$ cat config.mk
export PLATFORM = asap7
export DESIGN_NAME = tanswer_collector_flat
export DESIGN_NICKNAME = d
export VERILOG_FILES = /design/src/rtl/tanswer_pkg.sv /design/src/rtl/tanswer_if.sv /design/src/rtl/tanswer_fifo.sv /design/src/rtl/tanswer_collector.sv /design/src/flat_wrapper.sv
export SDC_FILE = /design/constraint.sdc
export NUM_CORES = 1
export LEC_CHECK = 0
export ABC_AREA = 1
export BUFFER_PORTS_ARGS = -buffer_cell BUFx2_ASAP7_75t_R
export CAP_MARGIN = 20
export CORE_MARGIN = 1.5
export CORE_UTILIZATION = 45
export CORNER = BC
export CTS_CLUSTER_DIAMETER = 25
export CTS_CLUSTER_SIZE = 40
export DETAILED_ROUTE_END_ITERATION = 8
export MAX_ROUTING_LAYER = M5
export PLACE_DENSITY = 0.62
export RECOVER_POWER = 100
export SYNTH_ARGS = -nofsm -noshare
export SYNTH_HDL_FRONTEND = slang
export SYNTH_SLANG_ARGS = --single-unit
$ cat constraint.sdc
# times in ps, capacitances in fF
create_clock -name i_clk -period 565 [get_ports i_clk]
set_clock_uncertainty 20 [all_clocks]
set_input_delay 28.25 -clock i_clk [delete_from_list [all_inputs] [get_ports i_clk]]
set_output_delay 28.25 -clock i_clk [all_outputs]
set_load 1 [all_outputs]
$ cat src/rtl/tanswer_pkg.sv
// Shared types and widths for the task_5 answer collector.
// Optional checksum build: define TANSWER_CHECKSUM_EN.
package tanswer_pkg;
   localparam int BYTE_W = 8;
   localparam int LEN_W  = 12;

   typedef enum logic [1:0] {
      S_IDLE,
      S_RECV,
      S_FLUSH
   } state_t;
endpackage

$ cat src/rtl/tanswer_if.sv
// Downstream byte port of the answer collector (FWFT head + sink ready).
interface tanswer_if;
   import tanswer_pkg::*;

   logic              o_byte_valid;
   logic [BYTE_W-1:0] o_byte;
   logic              o_byte_last;
   logic              i_byte_ready;

   modport master (
      output o_byte_valid,
      output o_byte,
      output o_byte_last,
      input  i_byte_ready
   );

   modport slave (
      input  o_byte_valid,
      input  o_byte,
      input  o_byte_last,
      output i_byte_ready
   );
endinterface

$ cat src/rtl/tanswer_fifo.sv
// First-word-fall-through sync FIFO with occupancy count.
// A write into a full FIFO succeeds when a read frees the slot in the same cycle.
module tanswer_fifo #(
   parameter int DEPTH = 16,
   parameter int W     = 9,
   parameter int CW    = $clog2(DEPTH) + 1
) (
   input  logic          i_clk,
   input  logic          i_rst,
   input  logic          wr_en,
   input  logic [W-1:0]  wr_data,
   input  logic          rd_en,
   output logic [W-1:0]  rd_data,
   output logic          empty,
   output logic          full,
   output logic [CW-1:0] count
);
   logic [W-1:0]    mem [DEPTH];
   logic [CW-2:0]   wr_ptr, rd_ptr;
   logic            do_rd, do_wr;

   assign empty   = (count == '0);
   assign full    = (count == CW'(DEPTH));
   assign do_rd   = rd_en & ~empty;
   assign do_wr   = wr_en & (~full | do_rd);
   assign rd_data = mem[rd_ptr];

   always_ff @(posedge i_clk or posedge i_rst) begin
      if (i_rst) begin
         wr_ptr <= '0;
         rd_ptr <= '0;
         count  <= '0;
      end else begin
         if (do_wr) wr_ptr <= wr_ptr + 1'b1;
         if (do_rd) rd_ptr <= rd_ptr + 1'b1;
         count <= count + CW'(do_wr) - CW'(do_rd);
      end
   end

   always_ff @(posedge i_clk) begin
      if (do_wr) mem[wr_ptr] <= wr_data;
   end
endmodule

$ cat src/rtl/tanswer_collector.sv
// Answer collector: buffers a whole packet, checks its length, forwards bytes.
// Define TANSWER_CHECKSUM_EN to append a per-packet XOR byte after the data.
module tanswer_collector
   import tanswer_pkg::*;
#(
   parameter int DEPTH   = 16,
   parameter int MAX_PKT = 4095
) (
   input  logic              i_clk,
   input  logic              i_rst,
   input  logic              i_tanswer_ready,
   input  logic [BYTE_W-1:0] i_tanswer_data,
   input  logic              i_tanswer_data_last,
   input  logic [LEN_W-1:0]  i_packet_size_in_bytes,
   output logic              o_tmanager_ready,
   tanswer_if.master         sink,
   output logic              o_pkt_done,
   output logic [LEN_W-1:0]  o_pkt_len,
   output logic              o_len_error,
   output logic              o_overflow
);
   localparam int CW = $clog2(DEPTH) + 1;

   state_t            state, state_nxt;
   logic [LEN_W-1:0]  cnt, plen;
   logic              accept, acc_last, pop, at_max;
   logic              wr_en, wr_ok, pend_nxt, enter_flush;
   logic [BYTE_W:0]   wr_data, head;
   logic              f_empty, f_full;
   logic [CW-1:0]     f_count, cnt_nxt;

   assign accept   = i_tanswer_ready & o_tmanager_ready;
   assign acc_last = accept & i_tanswer_data_last;
   assign pop      = sink.o_byte_valid & sink.i_byte_ready;
   assign at_max   = (cnt == LEN_W'(MAX_PKT));
   assign plen     = at_max ? cnt : cnt + 1'b1;
   assign wr_ok    = wr_en & (~f_full | pop);
   assign cnt_nxt  = f_count + CW'(wr_ok) - CW'(pop);

   assign sink.o_byte_valid = ~f_empty;
   assign sink.o_byte       = head[BYTE_W-1:0];
   assign sink.o_byte_last  = head[BYTE_W];

   tanswer_fifo #(
      .DEPTH (DEPTH),
      .W     (BYTE_W + 1)
   ) u_fifo (
      .i_clk   (i_clk),
      .i_rst   (i_rst),
      .wr_en   (wr_en),
      .wr_data (wr_data),
      .rd_en   (pop),
      .rd_data (head),
      .empty   (f_empty),
      .full    (f_full),
      .count   (f_count)
   );

`ifdef TANSWER_CHECKSUM_EN
   logic              csum_pend, csum_wr;
   logic [BYTE_W-1:0] csum;

   // Checksum goes in after the data; the packet only enters flush once it is stored.
   assign csum_wr     = csum_pend & (~f_full | pop);
   assign wr_en       = accept | csum_wr;
   assign wr_data     = csum_pend ? {1'b1, csum} : {1'b0, i_tanswer_data};
   assign pend_nxt    = acc_last | (csum_pend & ~csum_wr);
   assign enter_flush = csum_wr;

   always_ff @(posedge i_clk or posedge i_rst) begin
      if (i_rst) begin
         csum_pend <= 1'b0;
         csum      <= '0;
      end else if (csum_wr) begin
         csum_pend <= 1'b0;
         csum      <= '0;
      end else if (accept) begin
         csum <= csum ^ i_tanswer_data;
         if (i_tanswer_data_last) csum_pend <= 1'b1;
      end
   end
`else
   assign wr_en       = accept;
   assign wr_data     = {i_tanswer_data_last, i_tanswer_data};
   assign pend_nxt    = 1'b0;
   assign enter_flush = acc_last;
`endif

   always_comb begin
      state_nxt = state;
      unique case (state)
         S_IDLE: begin
            if (enter_flush)  state_nxt = S_FLUSH;
            else if (accept)  state_nxt = S_RECV;
         end
         S_RECV: begin
            if (enter_flush)  state_nxt = S_FLUSH;
         end
         S_FLUSH: begin
            if (pop & sink.o_byte_last) state_nxt = S_IDLE;
         end
         default: state_nxt = S_IDLE;
      endcase
   end

   always_ff @(posedge i_clk or posedge i_rst) begin
      if (i_rst) begin
         state            <= S_IDLE;
         o_tmanager_ready <= 1'b0;
      end else begin
         state            <= state_nxt;
         o_tmanager_ready <= (state_nxt != S_FLUSH) & ~pend_nxt &
                             (cnt_nxt < CW'(DEPTH - 1));
      end
   end

   always_ff @(posedge i_clk or posedge i_rst) begin
      if (i_rst) begin
         cnt         <= '0;
         o_pkt_done  <= 1'b0;
         o_pkt_len   <= '0;
         o_len_error <= 1'b0;
         o_overflow  <= 1'b0;
      end else begin
         o_pkt_done <= acc_last;
         if (accept) begin
            if (at_max) o_overflow <= 1'b1;
            if (i_tanswer_data_last) begin
               o_pkt_len   <= plen;
               o_len_error <= (plen != i_packet_size_in_bytes);
               cnt         <= '0;
            end else begin
               cnt <= plen;
            end
         end
      end
   end
endmodule

$ cat src/flat_wrapper.sv
// flat-port wrapper written by rule: the top's interface ports become plain ports
module tanswer_collector_flat import tanswer_pkg::*;
#(
   parameter int DEPTH   = 16,
   parameter int MAX_PKT = 4095
)
  (i_clk, i_rst, i_tanswer_ready, i_tanswer_data, i_tanswer_data_last, i_packet_size_in_bytes, o_tmanager_ready, o_pkt_done, o_pkt_len, o_len_error, o_overflow, sink_o_byte_valid, sink_o_byte, sink_o_byte_last, sink_i_byte_ready);
  tanswer_if sink_i ();
  input  logic i_clk;
  input  logic i_rst;
  input  logic i_tanswer_ready;
  input  logic [BYTE_W-1:0] i_tanswer_data;
  input  logic i_tanswer_data_last;
  input  logic [LEN_W-1:0] i_packet_size_in_bytes;
  output logic o_tmanager_ready;
  output logic o_pkt_done;
  output logic [LEN_W-1:0] o_pkt_len;
  output logic o_len_error;
  output logic o_overflow;
  output wire logic [$bits(sink_i.o_byte_valid)-1:0] sink_o_byte_valid;
  output wire logic [$bits(sink_i.o_byte)-1:0] sink_o_byte;
  output wire logic [$bits(sink_i.o_byte_last)-1:0] sink_o_byte_last;
  input wire logic [$bits(sink_i.i_byte_ready)-1:0] sink_i_byte_ready;
  assign sink_o_byte_valid = sink_i.o_byte_valid;
  assign sink_o_byte = sink_i.o_byte;
  assign sink_o_byte_last = sink_i.o_byte_last;
  assign sink_i.i_byte_ready = sink_i_byte_ready;
  tanswer_collector #(.DEPTH(DEPTH), .MAX_PKT(MAX_PKT)) u_core (.i_clk(i_clk), .i_rst(i_rst), .i_tanswer_ready(i_tanswer_ready), .i_tanswer_data(i_tanswer_data), .i_tanswer_data_last(i_tanswer_data_last), .i_packet_size_in_bytes(i_packet_size_in_bytes), .o_tmanager_ready(o_tmanager_ready), .sink(sink_i), .o_pkt_done(o_pkt_done), .o_pkt_len(o_pkt_len), .o_len_error(o_len_error), .o_overflow(o_overflow));
endmodule
==> impl_metrics.py, run 1 <==
metrics = {
    "worst_setup_path": {
        "worstPathMaxFanout": 73,
        "cpMostUsedCell": "AO21x1",
        "max_stage_delay_ps": 148,
        "critPathLaunchType": "flop",
        "criticalPathCategory": "flop to primary output",
        "critPathTopFamily": "buffers and inverters",
        "worst_setup_path_end_kind": "primary output",
        "crit_required_ps": 517,
        "crit_cells": 7,
        "cpMaxStageDelayCell": "INVx1",
        "cp.buffers_inverters": 2,
        "ff2ff_path_depth": 15,
        "crit_arrival_ps": 408,
        "crit_chain": "INVx1 > AO21x1 > AO21x1 > AND2x2 > AO21x1 > OAI22x1 > BUFx2",
    },
    "grt": {
        "grt_max_degree": 74,
        "overflow": 0,
        "grt_pass1_vias": 8014,
        "grt_pass1_wl_mm": 4.11,
        "track_usage_pct": 10.1,
    },
    "timing": {
        "fmax_mhz": 2190,
        "drv_slew": 74,
        "whs_ps": 2.99,
        "period_needed_ps": 457,
        "relSlewSlack_pct": -31.0,
        "tns_ps": 0,
        "setup_viol": 0,
        "hold_violations": 0,
        "post-route-period-util_pct": 80.8,
        "worst_pin_slew_ps": 419,
        "rsz0062_at_grt": "no",
    },
    "power_and_ir_drop": {
        "p_total_mw": 2.58,
        "leakage_nw": 84.6,
        "peakVddDrop_mv": 5.75,
        "p_per_area_nw_per_um2": 17300,
    },
    "placement": {
        "dp.cells": 1182,
        "dpl.hpwl_mm": 1.63,
        "portBuffers": 50,
        "place.gp.congestion": 0.580,
    },
    "die": {
        "top_level_ports": 51,
        "initial_utilization_pct": 46.1,
        "die_y_um": 20.4,
        "core-area_um2": 295,
        "die_w_um": 20.4,
        "dieArea_um2": 416,
        "rows": 63,
    },
    "final_layout": {
        "layout-drive-gt1-share_pct": 26.1,
        "final_cells": 1264,
        "final_common_cell": "AO21x1",
        "area_delta_synth_final_pct": 9.47,
        "diodes": 0,
        "utilization_pct": 50.5,
        "fin_nets": 1151,
        "final_cell_mix": "208 x AO21x1, 153 x NAND2x1, 144 x DFFHQNx1",
    },
    "clocking": {
        "cts_resized": 0,
        "root_buffer": "BUFx4",
        "cts_tree": "built",
        "cts_setup_buffers": 0,
        "cts_buffers": 17,
        "clk_pin_slew_ps": 15,
        "cts_max_level": 4,
        "clk_latency_ps": 64,
        "clockBufferDepth": 2,
        "cts_sinks": 187,
    },
    "yosys": {
        "yosysSeqAreaShare_pct": 42.9,
        "synth_seq_cells": 187,
        "ys_warn_count": 1,
        "synthArstFlopShare_pct": 23.0,
        "syn_inst": 1024,
        "syn_avg_cell_area_um2": 0.133,
        "synth_area_um2": 136,
        "synth_ff_type": "DFFHQNx1",
        "synth.distinct_cells": 29,
    },
    "route": {
        "drc_errors": 0,
        "avgViaCountPerCell": 6.96,
        "drtAntennaViolNets": 0,
        "vias": 8793,
        "avgRoutedWirePerCell_um": 2.07,
        "drt_wl_total_mm": 2.61,
        "drt-initial-drc-count": 137,
        "drt_first_pass_iters": 4,
    },
    "outcome": {
        "status": "finished with violations",
        "violations": "capacitance limit, slew limit",
    },
    "hold_path": {
        "whs_path_depth": 6,
        "min_path_type": "primary input to flop",
    },
    "flow_run": {
        "maxCapViolations": 1,
    },
}
==> stage by stage <==
stage	setup WS (ps)	cell area (um2)
finish	108	149
global route	86.9	149
CTS	139	150
detailed placement	211	140
global placement	213	140
floorplan	263	138
==> cell usage after synthesis (2+ instances only) <==
library cell	number	area [um2]
AO32x1	2	0.233
BUFx6f	13	1.90
NAND3x1	9	1.44
DFFHQNx1	144	42.0
AOI21x1	20	2.33
DFFASRHQNx1	43	16.3
AO21x1	208	18.2
NOR2x2	3	0.437
AND3x4	3	0.612
XOR2x2	17	2.73
NAND2x2	15	2.19
AO22x1	9	1.18
XNOR2x2	3	0.481
AND3x1	18	1.57
INVx1	71	3.11
OAI21x1	21	2.45
OA21x2	110	11.2
OR2x2	2	0.175
NOR2x1	82	7.17
BUFx3	9	0.787
OAI22x1	8	1.17
AND2x2	28	2.45
NAND2x1	139	12.2
BUFx2	42	3.06
==> cell type report <==
| type | count | area, um2 |
|---|---|---|
| clock buffers | 20 | 3.95 |
| inverters | 72 | 3.15 |
| repair buffers | 104 | 7.63 |
| well taps | 126 | 3.67 |
| flip-flops and latches | 187 | 58.3 |
| fillers | 1540 | 146 |
| tie cells | 43 | 1.88 |
| multi-input cells | 700 | 67.4 |
| clock inverters | 12 | 2.89 |
==> registers in the layout, indices dropped and copies added (netlist names) <==
name,flops
u_core.o_len_error,1
u_core.o_pkt_len,12
u_core.cnt,12
u_core.u_fifo.mem,144
u_core.o_overflow,1
u_core.u_fifo.wr_ptr,4
u_core.u_fifo.rd_ptr,4
u_core.state,2
u_core.u_fifo.count,5
u_core.o_tmanager_ready,1
u_core.o_pkt_done,1
==> cell families after synthesis <==
| family | synth area share (%) |
|---|---|
| buffers and inverters | 6.55 |
| adders and majority gates | 0.150 |
| xor gates and xnor gates | 2.49 |
| DFF | 42.9 |
| and+or+nand+nor | 20.7 |
| AOI/OAI and AO/OA | 27.2 |
| other | 0.0322 |
==> worst paths after layout <==
path,end,from,slack (ps)
worst min register to register,u_core.u_fifo.mem[7][0],u_core.u_fifo.mem[7][0],24
worst max-delay path,sink_o_byte[2],u_core.u_fifo.rd_ptr[0],108
worst max register to register,u_core.o_len_error,u_core.cnt[0],186
min in group asynchronous,u_core.o_tmanager_ready,i_rst,22
max in group asynchronous,u_core.cnt[2],i_rst,468
worst min-delay path,u_core.u_fifo.mem[8][8],i_tanswer_data_last,3
==> tightest hold or removal path, delay by kind of cell <==
kind / cells / cell delay, ps
AOI/OAI and AO/OA: 1 / 13
buffers and inverters: 4 / 48
and+or+nand+nor: 1 / 9
==> where the power goes <==
group	total (mW)	leakage, nW	switching [mW]	internal [mW]
Combinational	1.17	55.4	0.521	0.651
Sequential	0.976	24.2	0.151	0.825
Clock	0.434	4.96	0.218	0.216
Total	2.58	84.6	0.890	1.69
==> per-layer routing <==
metal  wire [um]  GRT usage, %
M7             0             -
M2          1170          18.6
M4           135          1.65
M6             0             -
M5            46          1.64
M3          1260          15.7
==> timing repair <==
action,in CTS,in global routing
endpoints found under the hold margin,208,0
hold buffers,50,0
setup endpoints to repair,0,0
Power figures use the tool's default switching activity.
==> inputs of run 2 (changes only) <==
- clock period: 565 -> 450 ps (I/O delays scaled with it)
==> run 2 against run 1 <==
The run now ends clean. Final cell count up 1.0%. Register-to-register slack worse by 110 ps. Combinational power is 26% higher. Sequential share of layout area down 0.48 points. Clock power increased by 47%. Largest power group unchanged.
==> impl_metrics.py, run 2 (same netlist as run 1, synthesis figures left out) <==
metrics = {
    "worst_setup_path": {
        "ff2ff_path_depth": 15,
        "criticalPathCategory": "flop to primary output",
        "cp.buffers_inverters": 2,
        "worstPathMaxFanout": 73,
        "crit_cells": 7,
        "timing.rr.start": "u_core.cnt[0]",
        "max_stage_delay_ps": 80,
        "critPathLaunchType": "flop",
        "crit_required_ps": 408,
        "cpMaxStageDelayCell": "BUFx2",
        "cp-endpoint": "sink_o_byte[0]",
        "ff2ff_setup_slack_ps": 75,
        "critPathTopFamily": "buffers and inverters",
        "critPathLaunch": "u_core.u_fifo.rd_ptr[0]",
        "r2r-end": "u_core.o_len_error",
        "crit_chain": "BUFx2 > AO21x1 > AO21x1 > AO21x1 > AND2x2 > OAI22x1 > BUFx2",
        "worst_setup_path_end_kind": "primary output",
        "cpMostUsedCell": "AO21x1",
        "crit_arrival_ps": 337,
    },
    "clocking": {
        "cts_max_level": 4,
        "clk_latency_ps": 66,
        "cts_sinks": 187,
        "cts_tree": "built",
        "clk_pin_slew_ps": 15,
        "cts_setup_buffers": 0,
        "clockBufferDepth": 2,
        "root_buffer": "BUFx4",
        "cts_resized": 0,
        "cts_buffers": 17,
        "ctsHoldBuffers": 59,
    },
    "route": {
        "drt_wl_total_mm": 2.71,
        "drc_errors": 0,
        "drtAntennaViolNets": 0,
        "avgViaCountPerCell": 7.07,
        "vias": 9032,
        "drt_first_pass_iters": 3,
        "avgRoutedWirePerCell_um": 2.12,
        "drt-initial-drc-count": 160,
    },
    "power_and_ir_drop": {
        "p_per_area_nw_per_um2": 22200,
        "internal-power_mw": 2.21,
        "clkPwrFrac_pct": 19.0,
        "seqPwrFrac_pct": 36.6,
        "p_sw_share_pct": 33.9,
        "leakage_nw": 86.7,
        "pwr-share-comb_pct": 44.3,
        "p_total_mw": 3.34,
        "switchingPower_mw": 1.13,
        "peakVddDrop_mv": 8.07,
    },
    "timing": {
        "relSlewSlack_pct": 27.5,
        "drv_slew": 0,
        "hold_violations": 0,
        "post-route-period-util_pct": 84.3,
        "tns_ps": 0,
        "period_needed_ps": 379,
        "fmax_mhz": 2640,
        "whs_ps": 4.90,
        "setup_viol": 0,
        "layout_setup_ws_ps": 70.8,
        "worst_pin_slew_ps": 232,
        "rsz0062_at_grt": "no",
    },
    "final_layout": {
        "stdcell_area_um2": 151,
        "diodes": 0,
        "final_common_cell": "AO21x1",
        "utilization_pct": 51.1,
        "top_register": "u_core.u_fifo.mem",
        "area_delta_synth_final_pct": 10.8,
        "largest_reg_flops": 144,
        "largestRegisters": "u_core.u_fifo.mem: 144 flops, u_core.cnt: 12 flops, u_core.o_pkt_len: 12 flops",
        "final_cells": 1277,
        "layout-drive-gt1-share_pct": 27.1,
        "final_cell_mix": "208 x AO21x1, 153 x NAND2x1, 144 x DFFHQNx1",
        "fin_nets": 1164,
    },
    "flow_run": {
        "maxCapViolations": 0,
    },
    "grt": {
        "overflow": 0,
        "grt_max_degree": 74,
        "grt_pass1_vias": 8066,
        "grt_pass1_wl_mm": 4.19,
        "track_usage_pct": 10.4,
    },
    "placement": {
        "dp.cells": 1186,
        "dpl.hpwl_mm": 1.64,
        "place.gp.congestion": 0.581,
        "pre_cts_slack_ps": 125,
        "portBuffers": 50,
        "placed_cell_area_um2": 140,
    },
    "die": {
        "die_y_um": 20.4,
        "initial_utilization_pct": 46.1,
        "dieArea_um2": 416,
        "die_w_um": 20.4,
        "core-area_um2": 295,
        "rows": 63,
        "top_level_ports": 51,
    },
    "outcome": {
        "status": "complete, no violations",
    },
    "hold_path": {
        "min_path_type": "primary input to flop",
    },
}
-- run 2: tightest hold or removal path: stages --
cell and delay (ps):
BUFx2 10, BUFx2 12, BUFx2 12, BUFx2 23, OA21x2 22
-- run 2: worst min path at each step --
stage               slack [ps]  cells past startpoint                      from                       end
floorplan                    6                      1         i_tanswer_data[7]   u_core.u_fifo.mem[0][7]
global placement            24                      2  u_core.u_fifo.mem[10][6]  u_core.u_fifo.mem[10][6]
detailed placement          24                      2  u_core.u_fifo.mem[15][0]  u_core.u_fifo.mem[15][0]
CTS                          1                      6                     i_rst           u_core.state[1]
global route                 3                      5         i_tanswer_data[4]   u_core.u_fifo.mem[7][4]
finish                       5                      5         i_tanswer_data[7]   u_core.u_fifo.mem[5][7]
-- run 2: per-layer routing --
| metal | vias to the layer above | part of all wire, % | GRT usage (%) | routed length, um |
|---|---|---|---|---|
| M1 | 3559 | - | - | - |
| M2 | 5101 | 45 | 20.1 | 1220 |
| M3 | 333 | 47 | 15.3 | 1260 |
| M4 | 39 | 6.5 | 1.98 | 175 |
| M5 | 0 | 1.9 | 1.64 | 52 |
| M6 | 0 | 0 | - | 0 |
| M7 | - | 0 | - | 0 |
-- run 2: area by class of cell --
type / instances / area [um2]
Fill cell: 1555 / 144
Multi-Input combinational cell: 700 / 67.4
Sequential cell: 187 / 58.3
Timing Repair Buffer: 117 / 8.63
Clock buffer: 23 / 5.35
Tap cell: 126 / 3.67
Inverter: 72 / 3.18
Clock inverter: 9 / 2.32
Tie cell: 43 / 1.88
-- run 2: power by group through the flow --
stage                     Clock, mW  Combinational (mW)  Sequential (mW)
after detailed placement          0                1.48             1.25
after global placement            0                1.47             1.25
after floorplan                   0                1.33             1.22
final                         0.637                1.48             1.23
after global routing          0.662                1.56             1.24
after CTS                     0.642                1.51             1.23
